<file path="src/rtl/zint_mc_if.sv">
// Bus bundle between the Z80-side host logic and the zint_mc interrupt controller.
// The master side drives strobes, requests and CPU cycle signals; the slave side is the controller.
interface zint_mc_if #(
  parameter int CHANNELS = 4,
  parameter int CTR_W    = 10
);
  logic                zpos;
  logic                zneg;
  logic [CHANNELS-1:0] int_req;
  logic [CHANNELS-1:0] int_en;
  logic [CTR_W-1:0]    pulse_len;
  logic [7:0]          vec_base;
  logic                iorq_n;
  logic                m1_n;
  logic                int_n;
  logic [7:0]          int_vec;
  logic                int_vec_oe;
  logic [CHANNELS-1:0] int_ack;
  logic [CHANNELS-1:0] int_miss;

  modport master (
    output zpos, zneg, int_req, int_en, pulse_len, vec_base, iorq_n, m1_n,
    input  int_n, int_vec, int_vec_oe, int_ack, int_miss
  );

  modport slave (
    input  zpos, zneg, int_req, int_en, pulse_len, vec_base, iorq_n, m1_n,
    output int_n, int_vec, int_vec_oe, int_ack, int_miss
  );
endinterface

</file>
<file path="src/rtl/zint_mc.sv">
// Multi-channel Z80 IM2 interrupt controller: per-channel pending latches, fixed priority,
// timed INT pulse with acknowledge/vector phase and timeout (miss) reporting.
module zint_mc #(
  parameter int CHANNELS = 4,
  parameter int CTR_W    = 10
) (
  input logic       fclk,
  input logic       rst,
  zint_mc_if.slave  bus
);

  typedef enum logic [1:0] {IDLE, ASSERT, ACKWAIT} state_t;

  state_t              r_state;
  logic [CHANNELS-1:0] r_pend;
  logic [2:0]          r_chan;
  logic [CTR_W-1:0]    r_ctr;
  logic                r_int_n;
  logic [7:0]          r_vec;
  logic                r_vec_oe;
  logic [CHANNELS-1:0] r_ack;
  logic [CHANNELS-1:0] r_miss;

  logic [2:0]          w_first;
  logic [CHANNELS-1:0] w_chan_oh;
  logic [CHANNELS-1:0] w_set;
  logic [CHANNELS-1:0] w_clr;
  logic [CTR_W-1:0]    w_limit;
  logic                w_ack_cond;
  logic                w_chan_en;
  logic                w_timeout;
  logic                w_unused_zpos;

  // zpos is part of the bus for pin compatibility only.
  assign w_unused_zpos = bus.zpos;

  // NOTE: every always_comb output gets a default first so no latch is inferred.
  always_comb begin
    w_first   = '0;
    w_chan_oh = '0;
    for (int i = CHANNELS - 1; i >= 0; i--) begin
      if (r_pend[i]) w_first = 3'(i);
    end
    for (int i = 0; i < CHANNELS; i++) begin
      w_chan_oh[i] = (r_chan == 3'(i));
    end
  end

  assign w_set      = bus.int_req & bus.int_en;
  assign w_ack_cond = !bus.iorq_n && !bus.m1_n && bus.zneg;
  assign w_chan_en  = |(bus.int_en & w_chan_oh);
  // A zero pulse length is treated as one cycle.
  assign w_limit    = (bus.pulse_len == '0) ? '0 : bus.pulse_len - CTR_W'(1);
  assign w_timeout  = (r_ctr == w_limit);

  always_comb begin
    w_clr = '0;
    if (r_state == ASSERT && w_chan_en && (w_ack_cond || w_timeout)) w_clr = w_chan_oh;
  end

  // NOTE: sequential state uses non-blocking assignments only.
  always_ff @(posedge fclk) begin
    if (rst) begin
      r_state  <= IDLE;
      r_pend   <= '0;
      r_chan   <= '0;
      r_ctr    <= '0;
      r_int_n  <= 1'b1;
      r_vec    <= '0;
      r_vec_oe <= 1'b0;
      r_ack    <= '0;
      r_miss   <= '0;
    end else begin
      r_ack  <= '0;
      r_miss <= '0;
      // Set beats clear; a disabled channel drops its request regardless.
      r_pend <= ((r_pend & ~w_clr) | w_set) & bus.int_en;
      case (r_state)
        IDLE: begin
          if (|r_pend) begin
            r_chan  <= w_first;
            r_ctr   <= '0;
            r_int_n <= 1'b0;
            r_state <= ASSERT;
          end
        end
        ASSERT: begin
          if (!w_chan_en) begin
            r_int_n <= 1'b1;
            r_state <= IDLE;
          end else if (w_ack_cond) begin
            r_int_n  <= 1'b1;
            r_vec    <= {bus.vec_base[7:4], r_chan, bus.vec_base[0]};
            r_vec_oe <= 1'b1;
            r_ack    <= w_chan_oh;
            r_state  <= ACKWAIT;
          end else if (w_timeout) begin
            r_int_n <= 1'b1;
            r_miss  <= w_chan_oh;
            r_state <= IDLE;
          end else if (r_ctr != '1) begin
            r_ctr <= r_ctr + CTR_W'(1);
          end
        end
        ACKWAIT: begin
          if (bus.iorq_n && bus.m1_n) begin
            r_vec_oe <= 1'b0;
            r_state  <= IDLE;
          end
        end
        default: r_state <= IDLE;
      endcase
    end
  end

  assign bus.int_n      = r_int_n;
  assign bus.int_vec    = r_vec;
  assign bus.int_vec_oe = r_vec_oe;
  assign bus.int_ack    = r_ack;
  assign bus.int_miss   = r_miss;

endmodule

</file>
<file path="src/flat_wrapper.sv">
// flat-port wrapper written by rule: the top's interface ports become plain ports
module zint_mc_flat 
#(
  parameter int CHANNELS = 4,
  parameter int CTR_W    = 10
)
  (fclk, rst, bus_zpos, bus_zneg, bus_int_req, bus_int_en, bus_pulse_len, bus_vec_base, bus_iorq_n, bus_m1_n, bus_int_n, bus_int_vec, bus_int_vec_oe, bus_int_ack, bus_int_miss);
  zint_mc_if #(.CHANNELS(CHANNELS), .CTR_W(CTR_W)) bus_i ();
  input logic fclk;
  input logic rst;
  input wire logic [$bits(bus_i.zpos)-1:0] bus_zpos;
  input wire logic [$bits(bus_i.zneg)-1:0] bus_zneg;
  input wire logic [$bits(bus_i.int_req)-1:0] bus_int_req;
  input wire logic [$bits(bus_i.int_en)-1:0] bus_int_en;
  input wire logic [$bits(bus_i.pulse_len)-1:0] bus_pulse_len;
  input wire logic [$bits(bus_i.vec_base)-1:0] bus_vec_base;
  input wire logic [$bits(bus_i.iorq_n)-1:0] bus_iorq_n;
  input wire logic [$bits(bus_i.m1_n)-1:0] bus_m1_n;
  output wire logic [$bits(bus_i.int_n)-1:0] bus_int_n;
  output wire logic [$bits(bus_i.int_vec)-1:0] bus_int_vec;
  output wire logic [$bits(bus_i.int_vec_oe)-1:0] bus_int_vec_oe;
  output wire logic [$bits(bus_i.int_ack)-1:0] bus_int_ack;
  output wire logic [$bits(bus_i.int_miss)-1:0] bus_int_miss;
  assign bus_i.zpos = bus_zpos;
  assign bus_i.zneg = bus_zneg;
  assign bus_i.int_req = bus_int_req;
  assign bus_i.int_en = bus_int_en;
  assign bus_i.pulse_len = bus_pulse_len;
  assign bus_i.vec_base = bus_vec_base;
  assign bus_i.iorq_n = bus_iorq_n;
  assign bus_i.m1_n = bus_m1_n;
  assign bus_int_n = bus_i.int_n;
  assign bus_int_vec = bus_i.int_vec;
  assign bus_int_vec_oe = bus_i.int_vec_oe;
  assign bus_int_ack = bus_i.int_ack;
  assign bus_int_miss = bus_i.int_miss;
  zint_mc #(.CHANNELS(CHANNELS), .CTR_W(CTR_W)) u_core (.fclk(fclk), .rst(rst), .bus(bus_i));
endmodule
</file>
<file path="config.mk">
export PLATFORM = asap7
export DESIGN_NAME = zint_mc_flat
export DESIGN_NICKNAME = d
export VERILOG_FILES = /design/src/rtl/zint_mc_if.sv /design/src/rtl/zint_mc.sv /design/src/flat_wrapper.sv
export SDC_FILE = /design/constraint.sdc
export NUM_CORES = 1
export LEC_CHECK = 0
export BUFFER_PORTS_ARGS = -buffer_cell BUFx2_ASAP7_75t_R
export CELL_PAD_IN_SITES_DETAIL_PLACEMENT = 0
export CELL_PAD_IN_SITES_GLOBAL_PLACEMENT = 1
export CORE_UTILIZATION = 46
export CORNER = TC
export DETAILED_ROUTE_END_ITERATION = 6
export PLACE_DENSITY_LB_ADDON = 0.25
export REMOVE_ABC_BUFFERS = 1
export SKIP_CTS_REPAIR_TIMING = 1
export SYNTH_ARGS = -nofsm -noshare
export SYNTH_HDL_FRONTEND = slang
export SYNTH_SLANG_ARGS = --single-unit
</file>
<file path="constraint.sdc">
# times in ps, capacitances in fF
create_clock -name fclk -period 688 [get_ports fclk]
set_clock_uncertainty 15 [all_clocks]
set_input_delay 68.8 -clock fclk [delete_from_list [all_inputs] [get_ports fclk]]
set_output_delay 68.8 -clock fclk [all_outputs]
set_load 2 [all_outputs]
</file>
<file path="asap7_excerpts/config.mk">
# Excerpt of asap7/config.mk
# The design's config.mk overrides what is set with ?=.
export DONT_USE_CELLS          = *x1p*_ASAP7* *xp*_ASAP7*
export DONT_USE_CELLS          += SDF* ICG*
export MIN_ROUTING_LAYER       ?= M2
export MIN_CLK_ROUTING_LAYER   ?= M4
export MAX_ROUTING_LAYER       ?= M7
</file>
<file path="asap7_excerpts/tech.lef">
# Excerpt of asap7/lef/asap7_tech_1x_201209.lef
LAYER M2
  TYPE ROUTING ;
  DIRECTION HORIZONTAL ;
  WIDTH 0.018 ;
  PITCH 0.045 0.036 ;
END M2
LAYER M3
  TYPE ROUTING ;
  DIRECTION VERTICAL ;
  PITCH 0.036 ;
  WIDTH 0.018 ;
END M3
LAYER M4
  TYPE ROUTING ;
  DIRECTION HORIZONTAL ;
  PITCH 0.048 ;
  WIDTH 0.024 ;
END M4
LAYER M5
  TYPE ROUTING ;
  DIRECTION VERTICAL ;
  PITCH 0.048 ;
  WIDTH 0.024 ;
END M5
LAYER M6
  TYPE ROUTING ;
  DIRECTION HORIZONTAL ;
  PITCH 0.064 ;
  WIDTH 0.032 ;
END M6
LAYER M7
  TYPE ROUTING ;
  DIRECTION VERTICAL ;
  PITCH 0.064 ;
  WIDTH 0.032 ;
  TYPE ROUTING ;
  DIRECTION VERTICAL ;
END M7
# Excerpt of asap7/lef/asap7sc7p5t_28_R_1x_220121a.lef
SITE asap7sc7p5t
  CLASS CORE ;
  SIZE 0.054 BY 0.270 ;
END asap7sc7p5t
</file>
<file path="asap7_excerpts/setRC.tcl">
# Excerpt of asap7/setRC.tcl
# kohm/um and fF/um, for estimates until the routed wires are extracted.
set_layer_rc -layer M2 -resistance 4.62311E-02 -capacitance 1.84542E-01
set_layer_rc -layer M3 -resistance 3.63251E-02 -capacitance 1.53955E-01
set_layer_rc -layer M4 -resistance 2.03083E-02 -capacitance 1.89434E-01
set_layer_rc -layer M5 -resistance 1.93005E-02 -capacitance 1.71593E-01
set_layer_rc -layer M6 -resistance 1.18619E-02 -capacitance 1.76146E-01
set_layer_rc -layer M7 -resistance 1.25311E-02 -capacitance 1.47030E-01
set_wire_rc -signal -resistance 3.23151E-02 -capacitance 1.73323E-01
set_wire_rc -clock -resistance 5.13971E-02 -capacitance 1.44549E-01
</file>
<file path="asap7_excerpts/cells.lib">
/* Excerpt of the cell library that the flow read, with its values unchanged. It holds, for a
   selection of cell families, the type with the most total area after synthesis of the first run.
   Some cells of the worst setup path after layout of the first run are included. Some of that
   path's arcs have their delay table, in full. All files have the units and conditions of the
   first. Other cells, attributes and tables are omitted. */
/* asap7/lib/NLDM/asap7sc7p5t_INVBUF_RVT_TT_nldm_220122.lib.gz */
library (asap7sc7p5t_INVBUF_RVT_TT_nldm_211120) {
  delay_model : table_lookup;
  capacitive_load_unit (1,ff);
  leakage_power_unit : "1pW";
  time_unit : "1ps";
  voltage_unit : "1V";
  nom_temperature : 25;
  nom_voltage : 0.7;
  operating_conditions (PVT_0P7V_25C) {
    process : 1;
    temperature : 25;
    voltage : 0.7;
  }
  cell (INVx1_ASAP7_75t_R) {
    area : 0.04374;
    leakage_power () {
      value : 51.1588;
    }
    pin (Y) {
      direction : output;
      function : "!A";
    }
    pin (A) {
      direction : input;
      capacitance : 0.619928;
    }
  }
}
/* asap7/lib/NLDM/asap7sc7p5t_SEQ_RVT_TT_nldm_220123.lib */
library (asap7sc7p5t_SEQ_RVT_TT_nldm_220123) {
  cell (DFFHQNx1_ASAP7_75t_R) {
    area : 0.2916;
    leakage_power () {
      value : 229.737;
    }
    pin (QN) {
      direction : output;
      function : "IQN";
    }
    pin (CLK) {
      direction : input;
      capacitance : 0.474736;
    }
    pin (D) {
      direction : input;
      capacitance : 0.558822;
    }
    ff (IQN,IQNN) {
      clocked_on : "CLK";
      next_state : "!D";
    }
  }
}
/* asap7/lib/NLDM/asap7sc7p5t_SIMPLE_RVT_TT_nldm_211120.lib.gz */
library (asap7sc7p5t_SIMPLE_RVT_TT_nldm_211120) {
  lu_table_template (delay_template_7x7_x1) {
    variable_1 : input_net_transition;
    variable_2 : total_output_net_capacitance;
  }
  cell (AND4x2_ASAP7_75t_R) {
    area : 0.11664;
    pin (Y) {
      direction : output;
      function : "(A * B * C * D)";
      timing () {
        related_pin : "C";
        timing_sense : positive_unate;
        timing_type : combinational;
        cell_fall (delay_template_7x7_x1) {
          index_1 ("5, 10, 20, 40, 80, 160, 320");
          index_2 ("1.44, 2.88, 5.76, 11.52, 23.04, 46.08, 92.16");
          values ( \
            "17.9257, 20.897, 26.0458, 35.663, 54.4939, 91.9862, 166.833", \
            "19.6229, 22.5934, 27.7368, 37.363, 56.2004, 93.6951, 168.539", \
            "23.3617, 26.3151, 31.4759, 41.0941, 59.9343, 97.4322, 172.285", \
            "29.7547, 32.776, 37.9552, 47.6404, 66.4515, 103.943, 178.81", \
            "38.5748, 41.8472, 47.1748, 56.9662, 75.8387, 113.339, 188.191", \
            "50.5196, 54.1362, 59.7836, 69.719, 88.7459, 126.266, 201.147", \
            "65.8106, 69.9681, 76.4721, 86.726, 105.678, 143.106, 218.073" \
          );
        }
      }
    }
    pin (A) {
      direction : input;
      capacitance : 0.594102;
    }
    pin (B) {
      direction : input;
      capacitance : 0.551155;
    }
    pin (C) {
      direction : input;
      capacitance : 0.548683;
    }
    pin (D) {
      direction : input;
      capacitance : 0.565816;
    }
  }
  cell (NAND2x1_ASAP7_75t_R) {
    area : 0.08748;
    leakage_power () {
      value : 91.2355;
    }
    pin (Y) {
      direction : output;
      function : "(!A) + (!B)";
    }
    pin (A) {
      direction : input;
      capacitance : 0.990183;
    }
    pin (B) {
      direction : input;
      capacitance : 0.990331;
    }
  }
  cell (OR5x1_ASAP7_75t_R) {
    area : 0.11664;
    pin (Y) {
      direction : output;
      function : "(A) + (B) + (C) + (D) + (E)";
      timing () {
        related_pin : "E";
        timing_sense : positive_unate;
        timing_type : combinational;
        cell_fall (delay_template_7x7_x1) {
          index_1 ("5, 10, 20, 40, 80, 160, 320");
          index_2 ("0.72, 1.44, 2.88, 5.76, 11.52, 23.04, 46.08");
          values ( \
            "45.4282, 49.9858, 57.2298, 69.0952, 89.6148, 127.793, 202.651", \
            "46.5301, 51.051, 58.3369, 70.1981, 90.7104, 128.885, 203.747", \
            "48.4148, 52.9409, 60.2208, 72.0801, 92.6114, 130.787, 205.631", \
            "51.6454, 56.1852, 63.4548, 75.3126, 95.836, 134.026, 208.878", \
            "56.4926, 61.1164, 68.4875, 80.4544, 101.062, 139.182, 214.048", \
            "62.7173, 67.5539, 75.1443, 87.3886, 108.389, 146.953, 221.826", \
            "71.0968, 76.2651, 84.3625, 97.1768, 118.579, 157.382, 232.573" \
          );
        }
      }
    }
    pin (A) {
      direction : input;
      capacitance : 0.516661;
    }
    pin (B) {
      direction : input;
      capacitance : 0.469667;
    }
    pin (C) {
      direction : input;
      capacitance : 0.468006;
    }
    pin (D) {
      direction : input;
      capacitance : 0.468636;
    }
    pin (E) {
      direction : input;
      capacitance : 0.505944;
    }
  }
}
</file>
== Word-level counts from Yosys, hierarchy flattened ==
Index checks and enable logic that the tools add are counted.

* Flip-flop bits (word level): 37
* Input bits: 32
* Word-level logic and storage cells: 86

* $add $sub $neg: 2
* Eq/ne operators: 15
* Multiplexer cells: 27
* Bitwise operators: 10
* Reduce and logical (&&, ||, !) cells: 23

{| class="wikitable"
|+ Operators with widths
! kind !! number
|-
| $mux 10 || 6
|-
| $pmux 10 s2 || 1
|-
| $mux 2 || 9
|-
| $and 4x4->4 || 4
|-
| $reduce_or 4->1 || 3
|-
| $add 10x1->10 const B || 1
|-
| $eq 10x10->1 || 1
|-
| $logic_not 10->1 || 1
|-
| $ne 10x10->1 const B || 1
|-
| $sub 10x1->10 const B || 1
|-
| $reduce_and 3->1 || 3
|-
| $ne 2x1->1 const B || 4
|-
| $mux 1 || 7
|-
| $eq 3x2->1 const B || 2
|-
| $ne 2x2->1 const B || 3
|-
| $pmux 2 s3 || 1
|-
| $reduce_and 6->1 || 1
|-
| $logic_and 1x1->1 || 5
|-
| $reduce_or 5->1 || 1
|-
| $mux 4 || 1
|-
| $ne 4x3->1 const B || 1
|-
| $not 1->1 || 4
|-
| $not 4->4 || 1
|-
| $or 4x4->4 || 1
|-
| other kinds (11) || 14
|}

== Depth between registers and ports, before layout ==
Gate-level depths: netlist of the first run.

* Depth after elaboration: 10
* Mapped depth: 10
* Gate-level depth less buffers: 8

== Worst setup path after synthesis of the first run ==
Ideal clock, no wire load.

* Path kind: input to register
* Start point: input port bus_pulse_len[1]
* End point: register u_core.r_pend[3]
* Setup time: 5.1 ps
* Arrival time: 412.1 ps
* Required time: 667.9 ps
* Path slack: 255.7 ps
* Stages: 10
* Cell sequence: BUFx6f > OR3x1 > BUFx3 > OR5x1 > AO21x1 > AO32x1 > OR5x1 > AND2x4 > OR5x1 > AND4x2

* Longest elaborated chain between the ends: 10

{| class="wikitable"
|+ Ends and longest elaborated chain
! what !! RTL line !! source
|-
| start, declared || flat_wrapper.sv:15 || <nowiki>input wire logic [$bits(bus_i.pulse_len)-1:0] bus_pulse_len;</nowiki>
|-
| $sub 10x1->10 or $logic_not 10->1 (tied branches) || zint_mc.sv:53 || <nowiki>assign w_limit = (bus.pulse_len == '0) ? '0 : bus.pulse_len - CTR_W'(1);</nowiki>
|-
| $mux 10 * || zint_mc.sv:53 ||
|-
| $eq 10x10->1 * || zint_mc.sv:54 || <nowiki>assign w_timeout = (r_ctr == w_limit);</nowiki>
|-
| $logic_or 1x1->1 * || zint_mc.sv:58 || <nowiki>if (r_state == ASSERT && w_chan_en && (w_ack_cond || w_timeout)) w_clr = w_chan_oh;</nowiki>
|-
| $logic_and 1x1->1 * || zint_mc.sv:58 ||
|-
| $mux 4 * || zint_mc.sv:58 ||
|-
| $not 4->4 * || zint_mc.sv:77 || <nowiki>r_pend <= ((r_pend & ~w_clr) | w_set) & bus.int_en;</nowiki>
|-
| $and 4x4->4 * || zint_mc.sv:77 ||
|-
| $or 4x4->4 * || zint_mc.sv:77 ||
|-
| $and 4x4->4 * || zint_mc.sv:77 ||
|-
| end signal, assigned || zint_mc.sv:77 ||
|-
| end, declared || zint_mc.sv:15 || <nowiki>logic [CHANNELS-1:0] r_pend;</nowiki>
|}

Mark *: on every way between the ends. The rest lies on a longest branch, timed or not.
A chain may end at the register's enable or synchronous reset.

== Worst setup path after layout of the first run ==
* Start point: input port bus_pulse_len[0]
* End point: register u_core.r_pend[3]

Same word-level chain as after synthesis.

== Use of the excerpt's cells after synthesis of the first run ==
{| class="wikitable"
|+ Cells by type
! cell type !! number !! total area (um2)
|-
| DFFHQNx1 || 35 || 10.206
|-
| NAND2x1 || 27 || 2.362
|-
| INVx1 || 52 || 2.274
|-
| OR5x1 || 10 || 1.166
|-
| AND4x2 || 2 || 0.233
|-
| other types (29) || 158 || 16.636
|-
| total || 284 || 32.878
|}

== Worst setup path after layout of the first run, arc by arc ==
Extracted parasitics: loads include the wires, and delays are computed at the effective capacitance, not at the whole load.

* Path kind: input to register
* Input arrival: 68.8 ps

{| class="wikitable"
|+ Arc by arc
! cell type !! arc !! edge in and out !! wire delay to the input (ps) !! input slew (ps) !! load (fF) !! arc delay (ps) !! arrival at the output (ps)
|-
| BUFx2 || A -> Y || fall -> fall || 0.0 || 0.1 || 8.74 || 29.4 || 98.2
|-
| OR3x1 || B -> Y || fall -> fall || 0.4 || 36.1 || 7.04 || 57.9 || 156.5
|-
| OR5x1 || D -> Y || fall -> fall || 0.6 || 56.8 || 4.61 || 72.3 || 229.3
|-
| AO21x1 || A1 -> Y || fall -> fall || 0.9 || 46.2 || 1.45 || 34.2 || 264.4
|-
| AO32x1 || B2 -> Y || fall -> fall || 0.1 || 15.5 || 0.74 || 31.9 || 296.4
|-
| OR5x1 || E -> Y || fall -> fall || 0.1 || 11.8 || 2.85 || 58.3 || 354.8
|-
| AND2x4 || B -> Y || fall -> fall || 0.4 || 32.0 || 6.90 || 31.3 || 386.5
|-
| OR5x1 || E -> Y || fall -> fall || 0.9 || 17.9 || 0.71 || 47.9 || 435.3
|-
| AND4x2 || C -> Y || fall -> fall || 0.1 || 17.0 || 0.60 || 20.5 || 455.9
|}

* Arrival time: 455.9 ps
* Required time: 722.6 ps
* Path slack: 266.6 ps

==> results.cfg, run 1 <==
[synthesis]
synth_top_area_frac = 0.3104
ys_types = 34
syn_area_per_cell_um2 = 0.1158
ys_warn_count = 1
synth_area_um2 = 32.88
yosysTopAreaCell = DFFHQNx1
synthCells = 284
synth-seq-cells = 35
seq_area_frac_synth = 0.3104
synth_area_leaders = DFFHQNx1 31%, NAND2x1 7.2%, INVx1 6.9%

[die]
fp.dieH_um = 10.45
core_um2 = 70.51
start_util = 0.4663
num_rows = 31
die_area_um2 = 109.3
ioPinCount = 50
die_w_um = 10.45

[run_status]
status = finished, final reports clean

[global_routing]
grt_use_total = 0.07065
grt_pass1_wl_um = 1035
gr-total-overflow = 0
grt_pass1_vias = 2492
grt_max_degree = 16

[timing]
drv_slew = 0
fmax_mhz = 2373
setup_viol = 0
period_minus_slack_ps = 421.4
hold_violations = 0
rsz0062_at_grt = no
fin_crit_sh = 0.6124
fin_setup_tns_ps = 0
worst_pin_slew_ps = 104.4
slew_headroom = 0.6737

[cts]
cts_sinks = 35
cts_inserted_buffers = 5
clkLatencyLatePin_ps = 52
clockRootBuffer = BUFx2
clk_pin_slew_worst_paths_ps = 33
cts.path.max_buffers = 2
htree_num_levels = 2
cts_tree = built

[route]
firstDrtPassIters = 4
wirelength_um = 601
via_per_inst = 6.391
dr.first_iter.drc_count = 39
vias = 2454
ant_nets = 0
wl_per_cell_um = 1.565
drc = 0

[setup_path]
required_ps = 723
cp_num_cells = 9
cp_max_fo = 11
critPathMaxStageDelay_ps = 72
cp.arrival_ps = 456
cpMostUsedCell = OR5x1
cp_cell_sequence = BUFx2 > OR3x1 > OR5x1 > AO21x1 > AO32x1 > OR5x1 > AND2x4 > OR5x1 > AND4x2
r2r_slack_ps = 281
cp_top_family = simple AND/OR/NAND/NOR gates
cpMaxStageDelayCell = OR5x1
critical_path_class = input port to flop
path_buf_inv = 1
worst_setup_path_start_kind = input port
worstRegToRegCells = 8
cp-end-kind = flop

[hold_path]
hold_path_class = input port to flop
hold_depth = 2

[place]
hpwl_um = 479.8
gp_congestion = 0.5229
port-buffer-count = 44

[pwr]
power_uw = 126.3
ir_drop_mv = 0.8652
power_leakage_nw = 32.20
p_per_area_nw_per_um2 = 3364

[finish]
seqCellArea_um2 = 10.21
nFillCells = 418
mostFrequentLayoutCells = 52 x INVx1, 49 x BUFx2, 35 x DFFHQNx1
num-nets-final = 353
multi_input_area_um2 = 19.25
insertedDiodeCount = 0
area_delta_synth_final_pct = 14.19
drive_gt1_frac = 0.3385
layout_commonest_cell = INVx1

[job]
maxCapViolCount = 0
## stage by stage
step | instances | hold slack [ps] | worst slack [ps] | utilization | cell area [um2]
2_1_floorplan | 270 | 40.54 | 264.8 | - | 31.77
3_3_place_gp | 376 | 43.14 | 215.2 | 0.5217 | 36.79
3_5_place_dp | 376 | 43.49 | 216.1 | 0.5217 | 36.79
4_1_cts | 384 | 12.75 | 271.0 | 0.5325 | 37.54
5_1_grt | 384 | 8.835 | 262.7 | 0.5325 | 37.54
6_report | 384 | 14.53 | 266.6 | 0.5325 | 37.54
## synth_stat cells
cell	n
NOR2x1	10
OR4x1	7
AND3x1	15
BUFx6f	1
BUFx2	12
AND4x1	7
OAI21x1	8
AND4x2	2
AND5x1	1
OA21x2	9
NAND3x2	1
OR5x1	10
OA31x2	1
AND2x4	1
AO21x1	11
AO221x1	2
OAI22x1	4
NAND3x1	1
OA211x2	13
AND2x2	8
AOI21x1	4
XNOR2x2	5
INVx1	52
OR3x1	15
AO211x2	2
XOR2x2	3
OA22x2	1
BUFx3	1
NAND2x1	27
DFFHQNx1	35
AO32x1	2
NOR3x1	1
OR2x2	11
TIELOx1	1
## layer usage
layer / global-route usage / wire length [um]
M2: 0.1619 / 258
M3: 0.1294 / 267
M7: 0 / 0
M5: 0.02753 / 28
M4: 0.02792 / 47
M6: 0 / 0
## flip-flops by register name, summed over array words and instances (netlist names)
name and flops:
u_core.r_pend 4, u_core.bus.int_ack 4, u_core.bus.int_vec 7, u_core.r_state 2, u_core.r_ctr 10, u_core.r_chan 2
u_core.bus.int_vec_oe 1, u_core.bus.int_miss 4, u_core.bus.int_n 1
## final cells by class
cell class	count	share of cell area
Inverter	52	0.06058
Tie cell	1	0.001165
Multi-Input combinational cell	182	0.5126
Tap cell	62	0.04816
Clock buffer	7	0.01825
Timing Repair Buffer	44	0.08544
Sequential cell	35	0.2718
Clock inverter	1	0.001942
## report_power, final
| group | internal (mW) | switching, mW | total [mW] |
|---|---|---|---|
| sequential | 0.0618 | 0.00196 | 0.0638 |
| clock | 0.0167 | 0.0201 | 0.0368 |
| combinational | 0.0123 | 0.0134 | 0.0258 |
| total | 0.0908 | 0.0355 | 0.126 |
## path summary, 6_finish.rpt
check,from,end
max,bus_pulse_len[0],u_core.r_pend[3]
min,bus_int_en[3],u_core.r_pend[3]
max reg2reg,u_core.r_ctr[1],u_core.r_ctr[3]
min reg2reg,u_core.r_ctr[4],u_core.r_ctr[4]
## logic make-up (layout without fill, tap and decap cells)
| logic type | Yosys count | in the layout | share of synthesized area |
|---|---|---|---|
| flops | 35 | 35 | 0.3104 |
| compound gates | 57 | 57 | 0.2049 |
| simple gates | 117 | 117 | 0.3415 |
| buf+inv | 66 | 104 | 0.1029 |
| other cells | 1 | 1 | 0.001330 |
| xor+xnor | 8 | 8 | 0.03902 |
No activity file was read; power rests on OpenSTA's default activity.
==> inputs of run 2 (changes only) <==
--- a/config.mk
+++ b/config.mk
@@ -8,7 +8,7 @@
 export BUFFER_PORTS_ARGS = -buffer_cell BUFx2_ASAP7_75t_R
 export CELL_PAD_IN_SITES_DETAIL_PLACEMENT = 0
 export CELL_PAD_IN_SITES_GLOBAL_PLACEMENT = 1
-export CORE_UTILIZATION = 46
+export CORE_UTILIZATION = 39
 export CORNER = TC
 export DETAILED_ROUTE_END_ITERATION = 6
 export PLACE_DENSITY_LB_ADDON = 0.25
==> constraint.sdc (replaced) <==
# times in ps, capacitances in fF
create_clock -name fclk -period 355 [get_ports fclk]
set_clock_uncertainty 15 [all_clocks]
set_input_delay 35.5 -clock fclk [delete_from_list [all_inputs] [get_ports fclk]]
set_output_delay 35.5 -clock fclk [all_outputs]
set_load 2 [all_outputs]
==> run 2 against run 1 <==
Critical path depth fell by 1. Register-to-register slack worse by 280 ps. Via count grew 11%. Largest cell class unchanged. Highest routed layer unchanged.
==> results.cfg, run 2 (same netlist as run 1, synthesis figures left out) <==
[setup_path]
worst_setup_path_start_kind = flop
cp_top_family = simple AND/OR/NAND/NOR gates
crit_start = u_core.r_ctr[1]
cp.arrival_ps = 389
critical_path_class = flop to flop
critPathMaxStageDelay_ps = 64
cp_cell_sequence = OR4x1 > OA31x2 > AO221x1 > AO32x1 > OR5x1 > AND2x4 > OR5x1 > AND4x2
cp_max_fo = 7
cp-end-kind = flop
path_buf_inv = 0
reg2reg_from = u_core.r_ctr[1]
cpMostUsedCell = OR5x1
required_ps = 392
cpMaxStageDelayCell = DFFHQNx1

[cts]
clk_pin_slew_worst_paths_ps = 32
clockRootBuffer = BUFx2
cts_sinks = 35
cts_inserted_buffers = 5
cts.path.max_buffers = 2
clkLatencyLatePin_ps = 51
cts_tree = built
htree_num_levels = 2

[pwr]
p_switching_uw = 70.44
pwr-share-comb = 0.247
pwr-share-seq = 0.491
switching_share = 0.2822
power_leakage_nw = 39.12
p_per_area_nw_per_um2 = 5927
ir_drop_mv = 1.872
p_int_uw = 179.2
p_clk_frac = 0.262

[hold_path]
hold_path_class = input port to flop
hp-start = rst

[timing]
rsz0062_at_grt = yes
slew_headroom = 0.7811
setup_ws_ps = 2.442
setup_viol = 0
hold_violations = 0
period_minus_slack_ps = 352.6
worst_pin_slew_ps = 70.06
fmax_mhz = 2836
holdWs_ps = 6.329
fin_setup_tns_ps = 0
drv_slew = 0
fin_crit_sh = 0.9931

[global_routing]
grt_max_degree = 16
grt_use_total = 0.06454
grt_pass1_vias = 2521
gr-total-overflow = 0
grt_pass1_wl_um = 1059

[route]
drt-m2-wl_um = 287
drc = 0
vias = 2728
ant_nets = 0
route.m4.wl_um = 56
firstDrtPassIters = 4
dr_wl_m3_um = 281
wirelength_um = 654
via_per_inst = 6.172
dr.first_iter.drc_count = 38
wl_per_cell_um = 1.480

[place]
hpwl_um = 522.7
gp_congestion = 0.5480
dp_worst_setup_slack_ps = -44.21
placedCellCount = 418
port-buffer-count = 44

[die]
start_util = 0.4043
num_rows = 33
fp.dieH_um = 11.18
core_um2 = 81.31
ioPinCount = 50
die_area_um2 = 125.0
die_w_um = 11.18

[finish]
finalNonFillerCells = 442
insertedDiodeCount = 0
largest-register = u_core.r_ctr
drive_gt1_frac = 0.4335
num-nets-final = 407
nFillCells = 471
mostFrequentLayoutCells = 66 x BUFx2, 52 x INVx1, 37 x BUFx3
largest_reg_flops = 10
area_delta_synth_final_pct = 28.11
layout_commonest_cell = BUFx2

[job]
maxCapViolCount = 0

[run_status]
status = finished, final reports clean
[run 2: final timing paths]
path                                           to  slack, ps  cells past startpoint
worst min-delay path            u_core.r_state[1]          6                      3
worst max register to register   u_core.r_pend[3]          2                      8
worst max-delay path             u_core.r_pend[3]          2                      8
worst min register to register    u_core.r_ctr[4]         43                      1
[run 2: metrics by stage]
stage | power (mW) | instance area [um2] | util
after floorplan | 0.1650 | 31.77 | -
after global placement | 0.1861 | 40.28 | 0.4954
after detailed placement | 0.1862 | 40.28 | 0.4954
after CTS | 0.2473 | 40.96 | 0.5037
after global routing | 0.2571 | 42.12 | 0.5180
final | 0.2497 | 42.12 | 0.5180
[run 2: cell type report]
type | count | area [um2] | share of cell area
clock buffers | 8 | 0.6707 | 0.01592
inverters | 52 | 2.274 | 0.05400
multi-input cells | 182 | 19.25 | 0.4569
flip-flops and latches | 35 | 10.21 | 0.2423
well taps | 66 | 1.925 | 0.04569
tie cells | 1 | 0.04374 | 0.001038
repair buffers | 98 | 7.757 | 0.1841
[run 2: power groups by stage]
stage          Clock, mW  Combinational, mW  Sequential, mW
6_report          0.0655             0.0616           0.123
5_1_grt           0.0699             0.0645           0.123
4_1_cts           0.0660             0.0588           0.123
3_5_place_dp           0             0.0585           0.128
3_3_place_gp           0             0.0583           0.128
2_1_floorplan          0             0.0367           0.128
[run 2: routing by layer]
| layer | track usage | share of wire |
|---|---|---|
| M3 | 0.1137 | 0.43 |
| M2 | 0.1594 | 0.44 |
| M4 | 0.02110 | 0.086 |
| M5 | 0.02225 | 0.044 |
| M6 | 0 | 0 |
| M7 | 0 | 0 |
[run 2: worst reg2reg max path, stage delays in order, from the launching register on]
cell and delay, ps:
DFFHQNx1 64, OR4x1 40, OA31x2 28, AO221x1 31, AO32x1 29, OR5x1 50, AND2x4 32, OR5x1 46
AND4x2 20
==> inputs of run 3 (changes only) <==
--- a/config.mk
+++ b/config.mk
@@ -5,10 +5,11 @@
 export SDC_FILE = /design/constraint.sdc
 export NUM_CORES = 1
 export LEC_CHECK = 0
+export ABC_AREA = 1
 export BUFFER_PORTS_ARGS = -buffer_cell BUFx2_ASAP7_75t_R
 export CELL_PAD_IN_SITES_DETAIL_PLACEMENT = 0
 export CELL_PAD_IN_SITES_GLOBAL_PLACEMENT = 1
-export CORE_UTILIZATION = 39
+export CORE_UTILIZATION = 40
 export CORNER = TC
 export DETAILED_ROUTE_END_ITERATION = 6
 export PLACE_DENSITY_LB_ADDON = 0.25
==> run 3 against run 2 <==
The run now ends with negative setup slack unresolved. Register-to-register slack got worse by 6 ps. Final area increased by 13%. Sequential power increased by 11%. Flip-flop and latch count unchanged. Count of clock-buffer cells in the layout decreased by 1. Via count is 1.5% higher. Critical path depth is 5 higher. Global-route usage decreased by 0.42 points. Non-clock buffer count rose by 13. Die area up 7.7%. Clock power is 5.0% higher. Critical path type unchanged. Largest power group is now combinational logic.
==> results.cfg, run 3 <==
[pwr]
p_int_uw = 231.6
ir_drop_mv = 2.006
power_uw = 348.2
pwr-share-comb = 0.411
p_per_area_nw_per_um2 = 7287
switching_share = 0.3348
power_leakage_nw = 42.94
pwr-share-seq = 0.392
p_clk_frac = 0.198
p_switching_uw = 116.6

[route]
drc = 0
firstDrtPassIters = 2
vias = 2770
ant_nets = 0
dr.first_iter.drc_count = 19
wl_per_cell_um = 1.306
via_per_inst = 5.585
wirelength_um = 648

[synthesis]
synth-seq-cells = 35
yosysTopAreaCell = DFFHQNx1
synthTopCellsByCount = 68 x INVx1, 35 x DFFHQNx1, 29 x NAND2x1, 26 x OAI21x1, 20 x NOR2x1
synth-main-ff-cell = DFFHQNx1
synth_fa_ha_area_frac = 0
ys_warn_count = 1
ys_types = 29
seq_area_frac_synth = 0.2767
synth_area_um2 = 36.89
synth_area_leaders = DFFHQNx1 28%, OAI21x1 8.2%, INVx1 8.1%
synthCells = 317
synthArstFlopShare = 0
synth_comb_area_leader = simple AND/OR/NAND/NOR gates
yosysMostFrequentCell = INVx1
synth_compound_area_frac = 0.2182
syn_area_per_cell_um2 = 0.1164
synth_top_area_frac = 0.2767
synthXorXnorAreaFrac = 0.04783
synth-simple-area-share = 0.3510

[finish]
post-route-util = 0.5290
area_delta_synth_final_pct = 29.53
num-nets-final = 458
largest_reg_flops = 10
insertedDiodeCount = 0
mostFrequentLayoutCells = 68 x INVx1, 68 x BUFx2, 45 x BUFx3
largest-register = u_core.r_ctr
drive_gt1_frac = 0.4437
post-route-cell-area_um2 = 47.78
finalNonFillerCells = 496

[die]
die_area_um2 = 134.6
core_um2 = 90.32
num_rows = 35
start_util = 0.4084
ioPinCount = 50
die_w_um = 11.60
fp.dieH_um = 11.60

[global_routing]
grt_pass1_wl_um = 1085
grt_max_degree = 24
grt_pass1_vias = 2628
grt_use_total = 0.06033
gr-total-overflow = 0

[setup_path]
worst_setup_path_start_kind = flop
cp.arrival_ps = 386
cp_cell_sequence = NOR2x1 > NAND2x1 > OR3x1 > NOR2x1 > NAND2x1 > NOR2x1 > NAND2x1 > NOR2x1 > AOI22x1 > OAI21x1 > BUFx6f > AND2x4 > NOR2x2
cp-end-kind = flop
critPathMaxStageDelay_ps = 63
cpMaxStageDelayCell = DFFHQNx1
cp_top_family = simple AND/OR/NAND/NOR gates
critical_path_class = flop to flop
path_buf_inv = 1
cpMostUsedCell = NOR2x1
required_ps = 382
cp_max_fo = 12

[timing]
rsz0062_at_grt = yes
slew_headroom = 0.7278
worst_pin_slew_ps = 87.11
fin_crit_sh = 1.011
hold_violations = 0
drv_slew = 0
setup_ws_ps = -3.743
fmax_mhz = 2788
period_minus_slack_ps = 358.7
setup_viol = 10

[run_status]
violations = negative setup slack
status = finished with violations

[hold_path]
hold_path_class = input port to flop

[cts]
htree_num_levels = 2
cts.path.max_buffers = 2
cts_inserted_buffers = 5
clkLatencyLatePin_ps = 52
clockRootBuffer = BUFx2
cts_tree = built
cts_sinks = 35
clk_pin_slew_worst_paths_ps = 32

[place]
hpwl_um = 525.3
placedCellCount = 467
placed_cell_area_um2 = 45.45
port-buffer-count = 44
gp_congestion = 0.5096

[job]
maxCapViolCount = 0
==> run 3: changes by cell type in the layout (fill, tap and decap cells not counted), moves of 9 or more <==
cell	change
OAI21x1	+18
INVx1	+16
OR3x1	-13
AOI21x1	+12
NOR2x2	+12
NOR2x1	+10
OR2x2	-10
OR5x1	-10
AND2x4	+9
OA211x2	-9
OA21x2	+9
==> run 3: path summary, 6_finish.rpt <==
| kind | slack [ps] | startpoint | cells after the start | to |
|---|---|---|---|---|
| worst min-delay path | 4 | bus_vec_base[0] | 3 | u_core.bus.int_vec[0] |
| worst max register to register | -4 | u_core.r_ctr[0] | 13 | u_core.r_ctr[1] |
| worst min register to register | 36 | u_core.bus.int_n | 1 | u_core.bus.int_n |
| worst max-delay path | -4 | u_core.r_ctr[0] | 13 | u_core.r_ctr[1] |
==> run 3: through the flow <==
step | TNS (ps) | hold WS (ps) | setup WS, ps
after floorplan | -643.2 | 25.23 | -64.32
after global placement | -54.87 | 36.94 | -5.605
after detailed placement | -101.3 | 37.59 | -9.048
after CTS | -82.04 | -18.48 | -8.677
after global routing | -166.1 | 0.7214 | -17.53
final | -24.94 | 3.765 | -3.743
==> run 3: logic make-up (layout without fill, tap and decap cells) <==
| group | count (synthesis) | count (layout) |
|---|---|---|
| and+or+nand+nor | 121 | 121 |
| buffers and inverters | 78 | 187 |
| other | 1 | 1 |
| AOI/OAI and AO/OA | 71 | 71 |
| xor gates and xnor gates | 11 | 11 |
| DFF | 35 | 35 |
==> run 3: power groups by stage <==
stage	clock network (mW)	registers, mW	logic [mW]
5_1_grt	0.0733	0.137	0.150
4_1_cts	0.0702	0.137	0.141
6_report	0.0688	0.136	0.143
3_5_place_dp	0	0.142	0.140
2_1_floorplan	0	0.144	0.102
3_3_place_gp	0	0.142	0.139
==> run 3: area by class of cell <==
cell class                 count  area, um2
inverter                      69      3.076
sequential                    35      10.21
timing repair buffer         111      8.967
tie                            1    0.04374
fill                         525      42.54
clock buffer                   7     0.6853
multi-input combinational    203      22.76
tap                           70      2.041
==> run 3: worst register-to-register path, stage by stage, from the launching register on <==
cell and delay (ps):
DFFHQNx1 63, NOR2x1 21, NAND2x1 17, OR3x1 26, NOR2x1 18, NAND2x1 23
NOR2x1 18, NAND2x1 26, NOR2x1 19, AOI22x1 21, OAI21x1 20, BUFx6f 29
AND2x4 26, NOR2x2 9
==> run 3: per-layer routing <==
metal  share of wire  wire [um]  GRT usage  vias up
M1                 -          -          -     1203
M2              0.44        282     0.1432     1445
M3              0.46        299     0.1137       78
M4             0.045         29    0.01685       44
M5             0.057         37    0.02143        0
M6                 0          0          0        0
M7                 0          0          0        -
